This run uses the IHP SG13G2 PDK with a modified .lib file. The gates' delay, capacitance and power values were changed, so the results differ from those of the original IHP SG13G2. The other PDK files (.lef, .gds, wire RC) are unchanged.

File: config.mk
export PLATFORM = ihp-sg13g2
export DESIGN_NAME = ifetch_queue_flat
export DESIGN_NICKNAME = d
export VERILOG_FILES = /design/src/rtl/ifetch_queue_if.sv /design/src/rtl/ifetch_queue.sv /design/src/flat_wrapper.sv
export SDC_FILE = /design/constraint.sdc
export NUM_CORES = 1
export LEC_CHECK = 0
export ABC_AREA = 0
export BUFFER_PORTS_ARGS = -buffer_cell sg13g2_buf_4
export CAP_MARGIN = 30
export CELL_PAD_IN_SITES_DETAIL_PLACEMENT = 1
export CELL_PAD_IN_SITES_GLOBAL_PLACEMENT = 2
export CORE_ASPECT_RATIO = 1.75
export CORE_UTILIZATION = 39
export CTS_CLUSTER_DIAMETER = 80
export DETAILED_ROUTE_END_ITERATION = 7
export GPL_ROUTABILITY_DRIVEN = 1
export LIB_FILES = /design/modified/sg13g2_stdcell_typ_1p20V_25C.lib
export PLACE_DENSITY = 0.73
export SLEW_MARGIN = 20
export SYNTH_ARGS = -nofsm -noshare
export SYNTH_HDL_FRONTEND = slang
export SYNTH_SLANG_ARGS = --single-unit
File: constraint.sdc
create_clock -name clk -period 10.1 [get_ports clk]
set_input_delay 1.01 -clock clk [delete_from_list [all_inputs] [get_ports clk]]
set_output_delay 1.01 -clock clk [all_outputs]
set_load 0.02 [all_outputs]
File: src/rtl/ifetch_queue_if.sv
// rtl/ifetch_queue_if.sv - redirect, instruction-memory and decode signals of the fetch queue
interface ifetch_queue_if #(
  parameter int DEPTH = 4
);
  localparam int CW = $clog2(DEPTH) + 1;

  logic          redirect;
  logic [31:0]   redirect_addr;
  logic          imem_req;
  logic [31:0]   imem_addr;
  logic          imem_ack;
  logic [31:0]   imem_rdata;
  logic          inst_valid;
  logic [31:0]   inst_word;
  logic [31:0]   inst_pc;
  logic          inst_ready;
  logic [CW-1:0] fq_count;

  // Fetch-queue side
  modport master (
    input  redirect, redirect_addr, imem_ack, imem_rdata, inst_ready,
    output imem_req, imem_addr, inst_valid, inst_word, inst_pc, fq_count
  );

  // Environment side: PC logic, instruction memory and decode
  modport slave (
    output redirect, redirect_addr, imem_ack, imem_rdata, inst_ready,
    input  imem_req, imem_addr, inst_valid, inst_word, inst_pc, fq_count
  );
endinterface

File: src/rtl/ifetch_queue.sv
// rtl/ifetch_queue.sv - instruction fetch queue: imem req/ack fetcher feeding a PC-tagged FIFO
// Optional macro IFQ_BYPASS_EN: forward an ack word straight to decode when the FIFO is empty.
module ifetch_queue #(
  parameter int          DEPTH      = 4,
  parameter logic [31:0] RESET_ADDR = 32'h0000_0000
) (
  input logic           clk,
  input logic           reset,
  ifetch_queue_if.master bus
);
  localparam int AW = $clog2(DEPTH);
  localparam int CW = AW + 1;
  localparam logic [CW-1:0] FULL = CW'(DEPTH);

  typedef enum logic [1:0] {IDLE, WAIT, DISCARD} state_t;

  state_t        state_q;
  logic          imem_req_q;
  logic [31:0]   imem_addr_q;
  logic [31:0]   fetch_ptr_q, fetch_ptr_d;
  logic [31:0]   word_q [DEPTH];
  logic [31:0]   pc_q   [DEPTH];
  logic [AW-1:0] rd_ptr_q, wr_ptr_q;
  logic [CW-1:0] count_q, count_d;

  logic head_valid;
  logic bypass_hit;
  logic bypass_take;
  logic accept;
  logic push;
  logic pop;
  logic space;

  // Per-cycle decisions: what is accepted, pushed, popped, and where fetching continues
  always_comb begin
    head_valid  = (count_q != '0);
    bypass_hit  = 1'b0;
`ifdef IFQ_BYPASS_EN
    bypass_hit  = !head_valid && (state_q == WAIT) && bus.imem_ack && !bus.redirect;
`endif
    bypass_take = bypass_hit && bus.inst_ready;
    // Redirect voids both the same-cycle pop and the returning word
    pop         = head_valid && bus.inst_ready && !bus.redirect;
    accept      = (state_q == WAIT) && bus.imem_ack && !bus.redirect;
    push        = accept && !bypass_take;

    fetch_ptr_d = fetch_ptr_q;
    if (bus.redirect) begin
      fetch_ptr_d = {bus.redirect_addr[31:2], 2'b00};
    end else if (accept) begin
      fetch_ptr_d = fetch_ptr_q + 32'd4;
    end

    if (bus.redirect) begin
      count_d = '0;
    end else begin
      count_d = count_q + CW'(push) - CW'(pop);
    end
    // A request may only go out if its word is guaranteed a slot
    space = (count_d < FULL);
  end

  // Fetch FSM: owns the request handshake and the fetch pointer
  always_ff @(posedge clk or posedge reset) begin
    if (reset) begin
      state_q     <= IDLE;
      imem_req_q  <= 1'b0;
      imem_addr_q <= RESET_ADDR;
      fetch_ptr_q <= RESET_ADDR;
    end else begin
      fetch_ptr_q <= fetch_ptr_d;
      case (state_q)
        IDLE: begin
          if (space) begin
            state_q     <= WAIT;
            imem_req_q  <= 1'b1;
            imem_addr_q <= fetch_ptr_d;
          end
        end
        WAIT: begin
          if (bus.imem_ack) begin
            if (space) begin
              imem_addr_q <= fetch_ptr_d;
            end else begin
              state_q    <= IDLE;
              imem_req_q <= 1'b0;
            end
          end else if (bus.redirect) begin
            // Request cannot be withdrawn; keep it up and drop its data later
            state_q <= DISCARD;
          end
        end
        DISCARD: begin
          if (bus.imem_ack) begin
            state_q     <= WAIT;
            imem_addr_q <= fetch_ptr_d;
          end
        end
        default: begin
          state_q    <= IDLE;
          imem_req_q <= 1'b0;
        end
      endcase
    end
  end

  // PC-tagged FIFO storage and occupancy
  always_ff @(posedge clk or posedge reset) begin
    if (reset) begin
      rd_ptr_q <= '0;
      wr_ptr_q <= '0;
      count_q  <= '0;
      for (int i = 0; i < DEPTH; i++) begin
        word_q[i] <= '0;
        pc_q[i]   <= '0;
      end
    end else begin
      count_q <= count_d;
      if (bus.redirect) begin
        rd_ptr_q <= '0;
        wr_ptr_q <= '0;
      end else begin
        if (push) begin
          word_q[wr_ptr_q] <= bus.imem_rdata;
          pc_q[wr_ptr_q]   <= imem_addr_q;
          wr_ptr_q         <= wr_ptr_q + AW'(1);
        end
        if (pop) begin
          rd_ptr_q <= rd_ptr_q + AW'(1);
        end
      end
    end
  end

  assign bus.imem_req  = imem_req_q;
  assign bus.imem_addr = imem_addr_q;
  assign bus.fq_count  = count_q;
`ifdef IFQ_BYPASS_EN
  assign bus.inst_valid = head_valid || bypass_hit;
  assign bus.inst_word  = bypass_hit ? bus.imem_rdata : word_q[rd_ptr_q];
  assign bus.inst_pc    = bypass_hit ? imem_addr_q    : pc_q[rd_ptr_q];
`else
  assign bus.inst_valid = head_valid;
  assign bus.inst_word  = word_q[rd_ptr_q];
  assign bus.inst_pc    = pc_q[rd_ptr_q];
`endif
endmodule

File: src/flat_wrapper.sv
// flat-port wrapper written by rule: the top's interface ports become plain ports
module ifetch_queue_flat 
#(
  parameter int          DEPTH      = 4,
  parameter logic [31:0] RESET_ADDR = 32'h0000_0000
)
  (clk, reset, bus_redirect, bus_redirect_addr, bus_imem_ack, bus_imem_rdata, bus_inst_ready, bus_imem_req, bus_imem_addr, bus_inst_valid, bus_inst_word, bus_inst_pc, bus_fq_count);
  ifetch_queue_if #(.DEPTH(DEPTH)) bus_i ();
  input logic clk;
  input logic reset;
  input wire logic [$bits(bus_i.redirect)-1:0] bus_redirect;
  input wire logic [$bits(bus_i.redirect_addr)-1:0] bus_redirect_addr;
  input wire logic [$bits(bus_i.imem_ack)-1:0] bus_imem_ack;
  input wire logic [$bits(bus_i.imem_rdata)-1:0] bus_imem_rdata;
  input wire logic [$bits(bus_i.inst_ready)-1:0] bus_inst_ready;
  output wire logic [$bits(bus_i.imem_req)-1:0] bus_imem_req;
  output wire logic [$bits(bus_i.imem_addr)-1:0] bus_imem_addr;
  output wire logic [$bits(bus_i.inst_valid)-1:0] bus_inst_valid;
  output wire logic [$bits(bus_i.inst_word)-1:0] bus_inst_word;
  output wire logic [$bits(bus_i.inst_pc)-1:0] bus_inst_pc;
  output wire logic [$bits(bus_i.fq_count)-1:0] bus_fq_count;
  assign bus_i.redirect = bus_redirect;
  assign bus_i.redirect_addr = bus_redirect_addr;
  assign bus_i.imem_ack = bus_imem_ack;
  assign bus_i.imem_rdata = bus_imem_rdata;
  assign bus_i.inst_ready = bus_inst_ready;
  assign bus_imem_req = bus_i.imem_req;
  assign bus_imem_addr = bus_i.imem_addr;
  assign bus_inst_valid = bus_i.inst_valid;
  assign bus_inst_word = bus_i.inst_word;
  assign bus_inst_pc = bus_i.inst_pc;
  assign bus_fq_count = bus_i.fq_count;
  ifetch_queue #(.DEPTH(DEPTH), .RESET_ADDR(RESET_ADDR)) u_core (.clk(clk), .reset(reset), .bus(bus_i));
endmodule
File: ihp-sg13g2_excerpts/config.mk
# Excerpt of ihp-sg13g2/config.mk
# A value set with ?= is a default, which the design's own settings replace.
export DONT_USE_CELLS += \
sg13g2_lgcp_1 \
sg13g2_sighold \
sg13g2_slgcp_1 \
sg13g2_dfrbp_2
export CORE_MARGIN ?= 17.5
export PLACE_DENSITY ?= 0.65
export MIN_ROUTING_LAYER    ?= Metal2
export MAX_ROUTING_LAYER    ?= Metal5
File: ihp-sg13g2_excerpts/tech.lef
# Excerpt of ihp-sg13g2/lef/sg13g2_tech.lef
LAYER Metal2
  TYPE ROUTING ;
  DIRECTION VERTICAL ;
  PITCH 0.48 ;
  WIDTH 0.20 ;
END Metal2
LAYER Metal3
  TYPE ROUTING ;
  DIRECTION HORIZONTAL ;
  PITCH 0.42 ;
  WIDTH 0.20 ;
END Metal3
LAYER Metal4
  TYPE ROUTING ;
  DIRECTION VERTICAL ;
  PITCH 0.48 ;
  WIDTH 0.20 ;
END Metal4
LAYER Metal5
  TYPE ROUTING ;
  DIRECTION HORIZONTAL ;
  PITCH 0.42 ;
  WIDTH 0.20 ;
END Metal5
# Excerpt of ihp-sg13g2/lef/sg13g2_stdcell.lef
SITE CoreSite
  CLASS CORE ;
  SIZE 0.48 BY 3.78 ;
END CoreSite
File: ihp-sg13g2_excerpts/setRC.tcl
# Excerpt of ihp-sg13g2/setRC.tcl
# kohm/um and pF/um, for estimates until the routed wires are extracted.
set_layer_rc -layer Metal2 -resistance 2.53519E-03 -capacitance 1.69121E-04
set_layer_rc -layer Metal3 -resistance 1.54329E-03 -capacitance 1.82832E-04
set_layer_rc -layer Metal4 -resistance 6.31424E-04 -capacitance 1.66454E-04
set_layer_rc -layer Metal5 -resistance 6.84051E-04 -capacitance 8.57431E-05
set_wire_rc -signal -resistance 2.07259E-03 -capacitance 1.73072E-04
set_wire_rc -clock -resistance 2.48603E-03 -capacitance 1.44812E-04
File: ihp-sg13g2_excerpts/modified/cells.lib
/* modified .lib: these are not the original PDK's values */
/* An excerpt, not the whole library; the values are the modified ones that the flow read. It holds,
   for a selection of cell families, the type with the most instances after synthesis of run 1. Some
   cells of the worst setup path after layout of run 1 are included. Delay tables are given for some
   arcs of that path, cut to the rows and columns near its slews and loads. Where several tables fit
   an arc's edges, the slowest sets its delay; tables that set no delay on this path are left out.
   Further tables are examples, with their first few index points only. Other cells, attributes and
   tables are omitted. */
/* /design/modified/sg13g2_stdcell_typ_1p20V_25C.lib (modified) */
library (sg13g2_stdcell_typ_1p20V_25C) {
  delay_model : table_lookup;
  capacitive_load_unit (1,pf);
  leakage_power_unit : "1pW";
  time_unit : "1ns";
  voltage_unit : "1V";
  nom_voltage : 1.2;
  power_lut_template (POWER_7x7ds1) {
    variable_1 : input_transition_time;
    variable_2 : total_output_net_capacitance;
  }
  lu_table_template (TIMING_DELAY_7x7ds1) {
    variable_1 : input_net_transition;
    variable_2 : total_output_net_capacitance;
  }
  power_lut_template (passive_POWER_7x1ds1) {
    variable_1 : input_transition_time;
  }
  cell (sg13g2_a21oi_1) {
    area : 9.072;
    cell_leakage_power : 67.5414;
    pin (Y) {
      direction : "output";
      function : "!((A1*A2)+B1)";
      max_capacitance : 0.3;
      timing () {
        related_pin : "A1";
        timing_sense : negative_unate;
        timing_type : combinational;
        cell_rise (TIMING_DELAY_7x7ds1) {
          index_1 ("0.0186, 0.0966, 0.174");
          index_2 ("0.001, 0.0234, 0.039");
          values ( \
            "0.03659, 0.139388, 0.209614", \
            "0.0566653, 0.164706, 0.235263", \
            "0.0676545, 0.185993, 0.257447" \
          );
        }
      }
    }
    pin (A1) {
      direction : "input";
      capacitance : 0.0029235;
      rise_capacitance : 0.00289634;
      fall_capacitance : 0.00295066;
    }
    pin (A2) {
      direction : "input";
      capacitance : 0.00295801;
      rise_capacitance : 0.00300295;
      fall_capacitance : 0.00291307;
    }
    pin (B1) {
      direction : "input";
      capacitance : 0.00279194;
      rise_capacitance : 0.00286034;
      fall_capacitance : 0.00272356;
    }
  }
  cell (sg13g2_and2_1) {
    area : 9.072;
    cell_leakage_power : 89.4465;
    pin (X) {
      direction : "output";
      function : "(A*B)";
      max_capacitance : 0.3;
      timing () {
        related_pin : "A";
        timing_sense : positive_unate;
        timing_type : combinational;
        cell_rise (TIMING_DELAY_7x7ds1) {
          index_1 ("0.0186, 0.0966");
          index_2 ("0.001, 0.0234, 0.039");
          values ( \
            "0.0583418, 0.118872, 0.157331", \
            "0.0866687, 0.148056, 0.186447" \
          );
        }
      }
    }
    pin (A) {
      direction : "input";
      capacitance : 0.00244086;
      rise_capacitance : 0.0024426;
      fall_capacitance : 0.00243911;
    }
    pin (B) {
      direction : "input";
      capacitance : 0.00243468;
      rise_capacitance : 0.00248592;
      fall_capacitance : 0.00238343;
    }
  }
  cell (sg13g2_buf_1) {
    area : 7.2576;
    pin (X) {
      direction : "output";
      function : "A";
      max_capacitance : 0.3;
      timing () {
        related_pin : "A";
        timing_sense : positive_unate;
        timing_type : combinational;
        cell_rise (TIMING_DELAY_7x7ds1) {
          index_1 ("0.0966, 0.174, 0.3294, 0.6408");
          index_2 ("0.108, 0.18, 0.3");
          values ( \
            "0.415826, 0.63199, 0.992466", \
            "0.438968, 0.65546, 1.01549", \
            "0.472855, 0.689137, 1.0495", \
            "0.521881, 0.738024, 1.09794" \
          );
        }
      }
    }
    pin (A) {
      direction : "input";
      capacitance : 0.0027387;
      rise_capacitance : 0.0027742;
      fall_capacitance : 0.0027032;
    }
  }
  cell (sg13g2_buf_2) {
    area : 9.072;
    cell_leakage_power : 154.313;
    pin (X) {
      direction : "output";
      function : "A";
      max_capacitance : 0.6;
      internal_power () {
        related_pin : "A";
        rise_power (POWER_7x7ds1) {
          index_1 ("0.0186, 0.0966");
          index_2 ("0.001, 0.0468, 0.078");
          values ( \
            "0.0111706, 0.0123042, 0.0123226", \
            "0.0108661, 0.0117121, 0.0119916" \
          );
        }
      }
    }
    pin (A) {
      direction : "input";
      capacitance : 0.0031693;
      rise_capacitance : 0.00322223;
      fall_capacitance : 0.00311638;
    }
  }
  cell (sg13g2_buf_4) {
    area : 14.5152;
    pin (X) {
      direction : "output";
      function : "A";
      max_capacitance : 1.2;
      timing () {
        related_pin : "A";
        timing_sense : positive_unate;
        timing_type : combinational;
        cell_fall (TIMING_DELAY_7x7ds1) {
          index_1 ("0.0186, 0.0966, 0.174");
          index_2 ("0.001, 0.0936");
          values ( \
            "0.0674402, 0.136778", \
            "0.107833, 0.178259", \
            "0.134487, 0.207167" \
          );
        }
      }
    }
    pin (A) {
      direction : "input";
      capacitance : 0.0044796;
      rise_capacitance : 0.00466963;
      fall_capacitance : 0.00428958;
    }
  }
  cell (sg13g2_dfrbpq_1) {
    area : 48.9888;
    cell_leakage_power : 479.885;
    pin (Q) {
      direction : "output";
      function : "IQ";
      max_capacitance : 0.3;
      timing () {
        related_pin : "CLK";
        timing_sense : non_unate;
        timing_type : rising_edge;
        cell_rise (TIMING_DELAY_7x7ds1) {
          index_1 ("0.0186, 0.0966, 0.174");
          index_2 ("0.039, 0.0648");
          values ( \
            "0.203951, 0.259291", \
            "0.233413, 0.288477", \
            "0.253077, 0.308132" \
          );
        }
      }
    }
    pin (CLK) {
      direction : "input";
      capacitance : 0.00315744;
      rise_capacitance : 0.00338506;
      fall_capacitance : 0.00289187;
      internal_power () {
        rise_power (passive_POWER_7x1ds1) {
          index_1 ("0.0186, 0.0966");
          values ( \
            "0.0149132, 0.0143917" \
          );
        }
      }
    }
    pin (D) {
      direction : "input";
      capacitance : 0.00161837;
      rise_capacitance : 0.00160686;
      fall_capacitance : 0.00162988;
    }
    pin (RESET_B) {
      direction : "input";
      capacitance : 0.00579879;
      rise_capacitance : 0.00581011;
      fall_capacitance : 0.00578935;
    }
    ff (IQ,IQN) {
      clear : "RESET_B'";
      clocked_on : "CLK";
      next_state : "D";
    }
  }
  cell (sg13g2_inv_1) {
    area : 5.4432;
    cell_leakage_power : 37.8019;
    pin (Y) {
      direction : "output";
      function : "!(A)";
      max_capacitance : 0.3;
      timing () {
        related_pin : "A";
        timing_sense : negative_unate;
        timing_type : combinational;
        cell_rise (TIMING_DELAY_7x7ds1) {
          index_1 ("0.0186, 0.0966");
          index_2 ("0.001, 0.0234");
          values ( \
            "0.0152179, 0.0628237", \
            "0.0294767, 0.0942605" \
          );
        }
      }
    }
    pin (A) {
      direction : "input";
      capacitance : 0.0029248;
      rise_capacitance : 0.00297758;
      fall_capacitance : 0.00287202;
    }
  }
  cell (sg13g2_mux2_1) {
    area : 18.144;
    cell_leakage_power : 155.194;
    pin (X) {
      direction : "output";
      function : "(!S*A0)+(S*A1)";
      max_capacitance : 0.3;
      internal_power () {
        related_pin : "S";
        rise_power (POWER_7x7ds1) {
          index_1 ("0.0186, 0.0966");
          index_2 ("0.001, 0.0234");
          values ( \
            "0.00880447, 0.00917365", \
            "0.00871587, 0.00906633" \
          );
        }
      }
    }
    pin (A0) {
      direction : "input";
      capacitance : 0.00350349;
      rise_capacitance : 0.00355699;
      fall_capacitance : 0.00344998;
    }
    pin (A1) {
      direction : "input";
      capacitance : 0.00363461;
      rise_capacitance : 0.00368789;
      fall_capacitance : 0.00358132;
    }
    pin (S) {
      direction : "input";
      capacitance : 0.00636339;
      rise_capacitance : 0.0064217;
      fall_capacitance : 0.00630508;
    }
  }
  cell (sg13g2_mux4_1) {
    area : 38.1024;
    pin (X) {
      direction : "output";
      function : "(A0*(!S0*!S1))+(A1*(S0*!S1))+(A2*(!S0*S1))+(A3*(S0*S1))";
      max_capacitance : 0.3;
      timing () {
        related_pin : "S0";
        timing_sense : negative_unate;
        timing_type : combinational;
        when : "(A2 * !A3 * S1)";
        cell_fall (TIMING_DELAY_7x7ds1) {
          index_1 ("0.3294, 0.6408");
          index_2 ("0.001, 0.0234");
          values ( \
            "0.287943, 0.366051", \
            "0.341798, 0.420166" \
          );
        }
      }
    }
    pin (A0) {
      direction : "input";
      capacitance : 0.00350582;
      rise_capacitance : 0.00356061;
      fall_capacitance : 0.00345104;
    }
    pin (A1) {
      direction : "input";
      capacitance : 0.00347727;
      rise_capacitance : 0.00352869;
      fall_capacitance : 0.00342586;
    }
    pin (A2) {
      direction : "input";
      capacitance : 0.00350412;
      rise_capacitance : 0.00355673;
      fall_capacitance : 0.00345152;
    }
    pin (A3) {
      direction : "input";
      capacitance : 0.00358194;
      rise_capacitance : 0.00363307;
      fall_capacitance : 0.0035308;
    }
    pin (S0) {
      direction : "input";
      capacitance : 0.0103935;
      rise_capacitance : 0.0123866;
      fall_capacitance : 0.00840029;
    }
    pin (S1) {
      direction : "input";
      capacitance : 0.00632274;
      rise_capacitance : 0.00639236;
      fall_capacitance : 0.00625313;
    }
  }
  cell (sg13g2_nand2_1) {
    area : 7.2576;
    cell_leakage_power : 56.8719;
    pin (Y) {
      direction : "output";
      function : "!(A*B)";
      max_capacitance : 0.3;
      timing () {
        related_pin : "A";
        timing_sense : negative_unate;
        timing_type : combinational;
        cell_rise (TIMING_DELAY_7x7ds1) {
          index_1 ("0.0186, 0.0966");
          index_2 ("0.001, 0.0234");
          values ( \
            "0.0161298, 0.0616708", \
            "0.031031, 0.0919542" \
          );
        }
      }
    }
    pin (A) {
      direction : "input";
      capacitance : 0.00314566;
      rise_capacitance : 0.00319113;
      fall_capacitance : 0.0031002;
    }
    pin (B) {
      direction : "input";
      capacitance : 0.00324615;
      rise_capacitance : 0.00337467;
      fall_capacitance : 0.00311762;
    }
  }
  cell (sg13g2_nor2_1) {
    area : 7.2576;
    cell_leakage_power : 38.974;
    pin (Y) {
      direction : "output";
      function : "!(A+B)";
      max_capacitance : 0.3;
      timing () {
        related_pin : "A";
        timing_sense : negative_unate;
        timing_type : combinational;
        cell_rise (TIMING_DELAY_7x7ds1) {
          index_1 ("0.0186, 0.0966, 0.174");
          index_2 ("0.001, 0.0234, 0.039");
          values ( \
            "0.0310414, 0.127959, 0.194395", \
            "0.0485518, 0.15099, 0.21765", \
            "0.0580663, 0.171085, 0.238595" \
          );
        }
      }
    }
    pin (A) {
      direction : "input";
      capacitance : 0.003588;
      rise_capacitance : 0.00355437;
      fall_capacitance : 0.00362163;
    }
    pin (B) {
      direction : "input";
      capacitance : 0.00344449;
      rise_capacitance : 0.00353147;
      fall_capacitance : 0.0033575;
    }
  }
  cell (sg13g2_o21ai_1) {
    area : 9.072;
    cell_leakage_power : 64.5864;
    pin (Y) {
      direction : "output";
      function : "!((A1+A2)*B1)";
      max_capacitance : 0.3;
      timing () {
        related_pin : "A1";
        timing_sense : negative_unate;
        timing_type : combinational;
        cell_rise (TIMING_DELAY_7x7ds1) {
          index_1 ("0.0186, 0.0966, 0.174");
          index_2 ("0.001, 0.0234, 0.039");
          values ( \
            "0.0795414, 0.266116, 0.393871", \
            "0.113464, 0.304678, 0.43277", \
            "0.135522, 0.33768, 0.466241" \
          );
        }
      }
    }
    pin (A1) {
      direction : "input";
      capacitance : 0.0030344;
      rise_capacitance : 0.00311776;
      fall_capacitance : 0.00295103;
    }
    pin (A2) {
      direction : "input";
      capacitance : 0.00300654;
      rise_capacitance : 0.00317479;
      fall_capacitance : 0.00283829;
    }
    pin (B1) {
      direction : "input";
      capacitance : 0.00288867;
      rise_capacitance : 0.00296966;
      fall_capacitance : 0.00280768;
    }
  }
  cell (sg13g2_or4_1) {
    area : 14.5152;
    cell_leakage_power : 99.2872;
    pin (X) {
      direction : "output";
      function : "(A+B+C+D)";
      max_capacitance : 0.3;
      timing () {
        related_pin : "A";
        timing_sense : positive_unate;
        timing_type : combinational;
        cell_rise (TIMING_DELAY_7x7ds1) {
          index_1 ("0.0186, 0.0966, 0.174");
          index_2 ("0.001, 0.0234, 0.039");
          values ( \
            "0.0641725, 0.130331, 0.172307", \
            "0.105098, 0.171112, 0.213102", \
            "0.133379, 0.200566, 0.242403" \
          );
        }
      }
    }
    pin (A) {
      direction : "input";
      capacitance : 0.00295015;
      rise_capacitance : 0.00296516;
      fall_capacitance : 0.00293514;
    }
    pin (B) {
      direction : "input";
      capacitance : 0.00284675;
      rise_capacitance : 0.00288676;
      fall_capacitance : 0.00280675;
    }
    pin (C) {
      direction : "input";
      capacitance : 0.0028094;
      rise_capacitance : 0.00286752;
      fall_capacitance : 0.0027513;
    }
    pin (D) {
      direction : "input";
      capacitance : 0.00271581;
      rise_capacitance : 0.00283469;
      fall_capacitance : 0.00259693;
    }
  }
  cell (sg13g2_xnor2_1) {
    area : 14.5152;
    cell_leakage_power : 109.07;
    pin (Y) {
      direction : "output";
      function : "!(A^B)";
      max_capacitance : 0.3;
      timing () {
        related_pin : "A";
        timing_sense : non_unate;
        timing_type : combinational;
        cell_rise (TIMING_DELAY_7x7ds1) {
          index_1 ("0.0186, 0.0966, 0.174");
          index_2 ("0.001, 0.0234");
          values ( \
            "0.0451488, 0.154724", \
            "0.0680084, 0.181424", \
            "0.0822092, 0.204485" \
          );
        }
      }
    }
    pin (A) {
      direction : "input";
      capacitance : 0.00646506;
      rise_capacitance : 0.00650323;
      fall_capacitance : 0.00642689;
    }
    pin (B) {
      direction : "input";
      capacitance : 0.00585156;
      rise_capacitance : 0.00587605;
      fall_capacitance : 0.00582706;
    }
  }
}
Results with the modified .lib:
# Use of the excerpt's cells after synthesis of run 1
[synth_cells_by_type]
columns = ["cell_type", "n", "area_um2"]
rows = [
  ["dfrbpq_1", 330, 16166.3],
  ["mux2_1", 302, 5479.5],
  ["mux4_1", 64, 2438.6],
  ["buf_2", 41, 372.0],
  ["nand2_1", 30, 217.7],
  ["buf_1", 20, 145.2],
  ["xnor2_1", 19, 275.8],
  ["o21ai_1", 19, 172.4],
  ["nor2_1", 17, 123.4],
  ["and2_1", 7, 63.5],
  ["inv_1", 6, 32.7],
  ["a21oi_1", 5, 45.4],
  ["buf_4", 1, 14.5],
  ["or4_1", 1, 14.5],
  ["types not in the excerpt (18)", 84, 1045.1],
  ["total", 946, 26606.3],
]

# Cell delays on the worst setup path of the routed design of run 1
# With extracted wires. A load is pins plus wire; the timer also models wire resistance, so a delay can differ from the table's value at that load.
[layout_path_start]
path_type = "register -> output"
launch_clk_at_ns = 0.3183
[layout_arcs]
columns = ["cell_type", "pins", "edges", "input_wire_delay_ns", "input_slew_ns", "load_pF", "cell_delay_ns", "out_arrival_ns"]
rows = [
  ["dfrbpq_1", "CLK -> Q", "rise -> rise", 0.0000, 0.0269, 0.0539, 0.2386, 0.5570],
  ["buf_1", "A -> X", "rise -> rise", 0.0003, 0.1715, 0.1197, 0.4711, 1.0283],
  ["buf_1", "A -> X", "rise -> rise", 0.0017, 0.5275, 0.1236, 0.5484, 1.5785],
  ["buf_1", "A -> X", "rise -> rise", 0.0006, 0.5448, 0.1159, 0.5278, 2.1068],
  ["mux4_1", "S0 -> X", "rise -> fall", 0.0053, 0.5120, 0.0180, 0.3787, 2.4908],
  ["buf_4", "A -> X", "fall -> fall", 0.0005, 0.0932, 0.0221, 0.1220, 2.6132],
]
[layout_path_end]
arrival_time_ns = 2.6136
required_ns = 9.0900
path_slack_ns = 6.4764

Results with the modified .lib:
==> results.md, run 1 <==
- Status: completed
- CTS Root Cell: buf_16
- Clock sink count: 330
- Setup CP Type: register to output port
- Largest family of logic cells by synthesized area: multiplexers
- CP max FO: 8
- Worst IR Drop VDD: approximately 2.4 mV
- Post-synth cell types: 32
- Tap Cells: 0
- Detailed Place HPWL: between 30000 and 40000 um
- Global-route wire length before repair: between 70000 and 80000 um
- Area contributors post-synth: dfrbpq_1, mux2_1, mux4_1
- Startpoint type of the worst setup path: register
- CTS resizes: 0
- I/O pin count: between 150 and 200
- Final setup violation count: 0
- Fin. Hold Viols: 0
- Critical Path RT: 9090 ps
- Area of the multi-input gates: 0.00981 sq mm
- Sequential power share: a little under 60%
- Num CTS Buffers: 51
- Pin slew with the least headroom to its limit: 994 ps
- Sw Ratio: 17.5%
- Peak per-stage delay on the critical path: 550 ps
- Top FF cell, synth: dfrbpq_1
- Most frequent cell on the critical path: buf_1
- Largest net degree at the start of global routing: 9
- Routed WL per cell: 41.4 um
- PD cells: ~170 mW/mm^2
- Worst-path clk slew: 30 ps
- Syn_nets: around 1000
- P_int: ~4.5 mW
- Clk_skew: 5.02 ps
- WP buf/inv: 4
- Area growth from synthesis to layout: 20.1%
- Relative slew slack: 60.4%
- Iter 0 DRT Violations: 264
- CTS tree: done
- Die width: roughly 230 um
- Layout fillers: 3950
- CP Capture Type: output port
- Reg2reg setup slack: 7470 ps
- Fmax: around 280 MHz
- Yosys reg bits: 330
- Final #Nets: 1295
- Final GP Congestion: between 0.5 and 0.6
- Vias in the first global route: 9983
- Sequential area share after synthesis: between 60% and 70%
- Cts hold-fix bufs: 0
- Placed cells: roughly 1200
- Worst min-delay path class: register to register
- Simple-Gate Fraction of Synth Area: under 10%
- Share of cells above drive strength 1: 18.8%
- Post-synth top area share: approximately three fifths
- Xor and xnor area share after synthesis: roughly 1.9%
- DR pass1 iterations: 4
- Compound-Gate Fraction of Synth Area: 1.12%
- Die Ht: 381 um
- Global-route usage over all layers: under 10%
- Crit path cell chain: buf_1 > buf_1 > buf_1 > mux4_1 > buf_4
- CTS Buffer Depth: 3
- Postcts setup bufs: 0
- NetSw: about 960 uW
- Combinational share of power: 15.8%
- Arrival @ worst endpoint: approximately 2600 ps
- Synth area leader: dfrbpq_1
- Syn Area/Cell: 28.1 sq um
- Gr ovfl total: 0
- IO buf count: ~170
- Leakage power: ~2200 nW
- Most frequent cell after synthesis: dfrbpq_1
- Worst path slowest cell: buf_1
- Minimum period implied by the final worst setup slack: approximately 3600 ps
- Die ar.: just under 0.09 sq mm
- Number of cell rows: roughly 90
- Yosys warns: 1
- Area of the mapped netlist: 0.0266 sq mm
- Max-fanout violation count: 0
- Vias per cell: between 6 and 7
- Top post-synthesis cells by count: dfrbpq_1, mux2_1, mux4_1
- # DRC: 0
- Period utilisation layout: a little over a third
- Routed Antenna Nets: 0
- Fin Setup TNS: 0 ps
- Core ar.: 0.0677 sq mm
- H-Tree Depth: 3
- Multiplexer share of the synthesized area: between 20 and 30%
- Final std cells w/o fill: ~1200
- Synth Instances: about 950
- Final wirelength: about 51000 um
- RSZ-0062 raised after global routing: no
- Initial core utilization: between 30% and 40%
- Reg area: 0.0162 sq mm
- Initial antenna violation count: 0
- Vias after detailed routing: about 8600
- Clock power frac: about a quarter
- Worst-Skew Late Latency: 320 ps
- Final Max Slew Viols: 0
- Max_cap viols: 0
- Crit path max-delay family: buffers and inverters
- Diodes inserted: 0
## metrics by stage
step / instance area [sq um] / power [mW] / hold slack, ps / setup WS [ps] / utilization, %
3_3_place_gp: 29300 / 4.10 / 201 / 6430 / 43.3
4_1_cts: 32000 / 5.52 / 212 / 6390 / 47.2
5_1_grt: 32000 / 5.63 / 218 / 6290 / 47.2
6_report: 32000 / 5.48 / 210 / 6480 / 47.2
2_1_floorplan: 26600 / 3.75 / 195 / 4410 / -
3_5_place_dp: 29300 / 4.11 / 204 / 6400 / 43.3
## cell families (layout without fill, tap and decap cells)
group / count (synthesis) / in the layout
and+or+nand+nor: 114 / 114
muxes: 366 / 366
AOI/OAI and AO/OA: 30 / 30
buffers and inverters: 71 / 356
DFF: 330 / 330
xor gates and xnor gates: 35 / 35
## metal layers
layer | global-route usage [%] | vias up | wire, um
Metal2 | 18.9 | 4151 | 27700
Metal4 | 0 | 0 | 75
Metal3 | 12.3 | 20 | 23200
Metal5 | 0 | - | 0
Metal1 | - | 4400 | -
## flip-flops by register name, indices dropped and copies added, names as in the netlist
register,flops
u_core.word_q,128
u_core.bus.imem_req,1
u_core.pc_q,128
u_core.bus.imem_addr,32
u_core.rd_ptr_q,2
u_core.bus.fq_count,3
u_core.state_q,2
u_core.fetch_ptr_q,32
u_core.wr_ptr_q,2
## layout by cell type, fill, tap and decap left out, drive strengths merged
cell | netlist | final
nor4 | 5 | 5
mux4 | 64 | 64
nor2b | 3 | 3
nand3 | 16 | 16
a22oi | 1 | 1
and2 | 7 | 7
dfrbpq | 330 | 330
a221oi | 3 | 3
or4 | 1 | 1
inv | 6 | 6
xnor2 | 19 | 19
a21oi | 5 | 5
nor3 | 4 | 4
buf | 65 | 350
nand2b | 2 | 2
a21o | 2 | 2
nand3b | 4 | 4
and3 | 6 | 6
nor2 | 18 | 18
o21ai | 19 | 19
mux2 | 302 | 302
and4 | 2 | 2
nand2 | 30 | 30
xor2 | 16 | 16
nand4 | 16 | 16
## path summary, 6_finish.rpt
check                                      start                       end  cells after the start
max reg2reg                    u_core.state_q[1]        u_core.word_q[118]                      6
max                           u_core.rd_ptr_q[0]          bus_inst_word[1]                      5
max in group asynchronous                  reset         u_core.word_q[42]                      8
min                        u_core.fetch_ptr_q[1]     u_core.fetch_ptr_q[1]                      1
min in group asynchronous                  reset  u_core.bus.imem_addr[12]                      2
min reg2reg                u_core.fetch_ptr_q[1]     u_core.fetch_ptr_q[1]                      1
## worst register-to-register path, stage by stage (launching register included)
cell and delay [ps]:
dfrbpq_1 180, nand3b_1 200, nor4_1 790, buf_1 460
buf_1 340, buf_1 350, mux2_1 220
## final cells by class
| type | count | area share [%] |
|---|---|---|
| clock buffers | 58 | 8.23 |
| multi-input cells | 545 | 30.7 |
| inverters | 6 | 0.102 |
| repair buffers | 292 | 10.4 |
| flip-flops and latches | 330 | 50.6 |
## power by group through the flow
stage          logic [mW]  registers [mW]  clock network [mW]
2_1_floorplan       0.525            3.23                   0
3_3_place_gp        0.873            3.22                   0
3_5_place_dp        0.878            3.23                   0
4_1_cts             0.887            3.21                1.42
5_1_grt             0.929            3.24                1.46
6_report            0.865            3.21                1.41
No activity file was read; power rests on OpenSTA's default activity.
==> inputs of run 2 (changes only) <==
==> constraint.sdc (replaced) <==
create_clock -name clk -period 3.5 [get_ports clk]
set_input_delay 0.35 -clock clk [delete_from_list [all_inputs] [get_ports clk]]
set_output_delay 0.35 -clock clk [all_outputs]
set_load 0.02 [all_outputs]
Results with the modified .lib:
==> results.md, run 2 (synthesis gave the netlist of run 1 again) <==
- Minimum period implied by the final worst setup slack: between 2000 and 2500 ps
- CTS Root Cell: buf_16 (unchanged)
- Startpoint type of the worst setup path: register (unchanged)
- Routed Antenna Nets: 0 (unchanged)
- Number of cell rows: 91 (unchanged)
- Worst setup path endpoint: bus_inst_word[23] (was bus_inst_word[1])
- CP Capture Type: output port (unchanged)
- RSZ-0062 raised after global routing: no (unchanged)
- # DRC: 0 (unchanged)
- Worst-Skew Late Latency: 320 ps (about the same)
- Die ar.: 0.0884 sq mm (unchanged)
- Period utilisation layout: between 60 and 70%
- Largest net degree at the start of global routing: 9 (unchanged)
- CP max FO: 8 (unchanged)
- Most common cell after layout, fill and taps aside: dfrbpq_1 (unchanged)
- PD cells: 493 mW/mm^2 (was 171 mW/mm^2)
- Worst Reg-to-Reg Cells: 6 (unchanged)
- Share of cells above drive strength 1: 19.5% (was 18.8%)
- IO buf count: 167 (unchanged)
- Worst-path clk slew: 30 ps (about the same)
- Commonest cells after routing, fill and taps aside: dfrbpq_1, mux2_1, buf_4 (unchanged)
- FF-to-FF End: u_core.bus.imem_addr[9] (was u_core.word_q[118])
- Initial core utilization: 39.3% (unchanged)
- Vias after detailed routing: 8581 (was 8571)
- H-Tree Depth: 3 (unchanged)
- Final Max Slew Viols: 0 (unchanged)
- CTS Buffer Depth: 3 (unchanged)
- Final setup violation count: 0 (unchanged)
- RR Startpoint: u_core.bus.fq_count[0] (was u_core.state_q[1])
- Tap Cells: 0 (unchanged)
- Arrival @ worst endpoint: 1840 ps (was 2610 ps)
- Die width: 232 um (unchanged)
- Final #Nets: 1308 (was 1295)
- DR pass1 iterations: 4 (unchanged)
- Clock sink count: 330 (unchanged)
- Cts hold-fix bufs: 0 (unchanged)
- Initial antenna violation count: 0 (unchanged)
- Crit path cell chain: buf_1 > buf_1 > mux4_1 > buf_4 (was buf_1 > buf_1 > buf_1 > mux4_1 > buf_4)
- CTS tree: done (unchanged)
- Clk_skew: 6.72 ps (was 5.02 ps)
- Worst min-delay path class: input port to register (was register to register)
- Final GP Congestion: 0.506 (was 0.505)
- Core ar.: 0.0677 sq mm (unchanged)
- Vias per cell: 6.89 (was 6.96)
- Fin Setup TNS: 0 ps (unchanged)
- Peak per-stage delay on the critical path: 450 ps (was 550 ps)
- Worst IR Drop VDD: 6.86 mV (was 2.35 mV)
- Detailed Place HPWL: 38600 um (was 37700 um)
- Gr ovfl total: 0 (unchanged)
- Worst path depth: 4 (was 5)
- Status: completed (unchanged)
- Most frequent cell on the critical path: buf_1 (unchanged)
- Final wirelength: 51400 um (was 51000 um)
- I/O pin count: 170 (unchanged)
- Layout fillers: 3953 (was 3950)
- Die Ht: 381 um (unchanged)
- Num CTS Buffers: 51 (unchanged)
- Leakage power: 2180 nW (was 2190 nW)
- Crit path launch: u_core.rd_ptr_q[0] (unchanged)
- Iter 0 DRT Violations: 336 (was 264)
- Relative slew slack: 73.1% (was 60.4%)
- Postcts setup bufs: 0 (unchanged)
- Routed WL per cell: 41.3 um (was 41.4 um)
- Hold Worst Slack: 177 ps (was 210 ps)
- Setup CP Type: register to output port (unchanged)
- Reg2reg setup slack: 1660 ps (was 7470 ps)
- Diodes inserted: 0 (unchanged)
- Global-route wire length before repair: 78000 um (was 77300 um)
- Critical Path RT: 3150 ps (was 9090 ps)
- Fmax: ~460 MHz
- Max-fanout violation count: 0 (unchanged)
- Vias in the first global route: 9889 (was 9983)
- Global-route usage over all layers: 7.75% (was 7.64%)
- Crit path max-delay family: buffers and inverters (unchanged)
- Fin. Hold Viols: 0 (unchanged)
- CTS resizes: 0 (unchanged)
- WP buf/inv: 3 (was 4)
- Pin slew with the least headroom to its limit: 674 ps (was 994 ps)
- Area growth from synthesis to layout: 20.6% (was 20.1%)
- Largest regs: u_core.pc_q: 128 flops, u_core.word_q: 128 flops (unchanged)
- Worst path slowest cell: buf_1 (unchanged)
- Max_cap viols: 0 (unchanged)
[run 2: layout make-up]
cell class,count,area (sq um),area share (%)
Sequential cell,330,16200,50.4
Multi-Input combinational cell,545,9810,30.6
Timing Repair Buffer,305,3440,10.7
Clock buffer,59,2630,8.21
Inverter,6,34.5,0.107
[run 2: worst min-delay path by stage]
stage / slack (ps) / end / depth (start not counted) / from
2_1_floorplan: 190 / u_core.fetch_ptr_q[0] / 1 / u_core.fetch_ptr_q[0]
3_3_place_gp: 200 / u_core.fetch_ptr_q[0] / 1 / u_core.fetch_ptr_q[0]
3_5_place_dp: 200 / u_core.fetch_ptr_q[0] / 1 / u_core.fetch_ptr_q[0]
4_1_cts: 130 / u_core.bus.fq_count[1] / 2 / bus_redirect
5_1_grt: 120 / u_core.bus.fq_count[1] / 2 / bus_redirect
6_report: 180 / u_core.bus.fq_count[1] / 2 / bus_redirect
[run 2: layer usage]
layer   GRT usage (%)  routed length (um)  vias to the layer above
Metal4              0                 223                        0
Metal2           19.8               28300                     4129
Metal5              0                   0                        -
Metal1              -                   -                     4423
Metal3           12.0               23000                       29
[run 2: per-stage QoR]
stage | power, mW | instance area [sq um] | setup WS [ps] | std cells | utilization [%]
2_1_floorplan | 10.8 | 26600 | 711 | 946 | -
3_3_place_gp | 11.8 | 29400 | 1350 | 1186 | 43.5
3_5_place_dp | 11.9 | 29400 | 1320 | 1186 | 43.5
4_1_cts | 15.9 | 32100 | 1200 | 1245 | 47.4
5_1_grt | 16.3 | 32100 | 1130 | 1245 | 47.4
6_report | 15.8 | 32100 | 1310 | 1245 | 47.4
[run 2: where the power goes]
group | switching [mW] | internal [mW]
Sequential | 0.488 | 8.76
Clock | 1.30 | 2.77
Combinational | 0.986 | 1.52
[run 2: worst register-to-register path, delay by kind of cell, from the launching register on]
family / cells / stage delay (ps)
buffers and inverters: 2 / 590
DFF: 1 / 190
xor gates and xnor gates: 1 / 100
muxes: 1 / 190
and+or+nand+nor: 1 / 120
AOI/OAI and AO/OA: 1 / 540
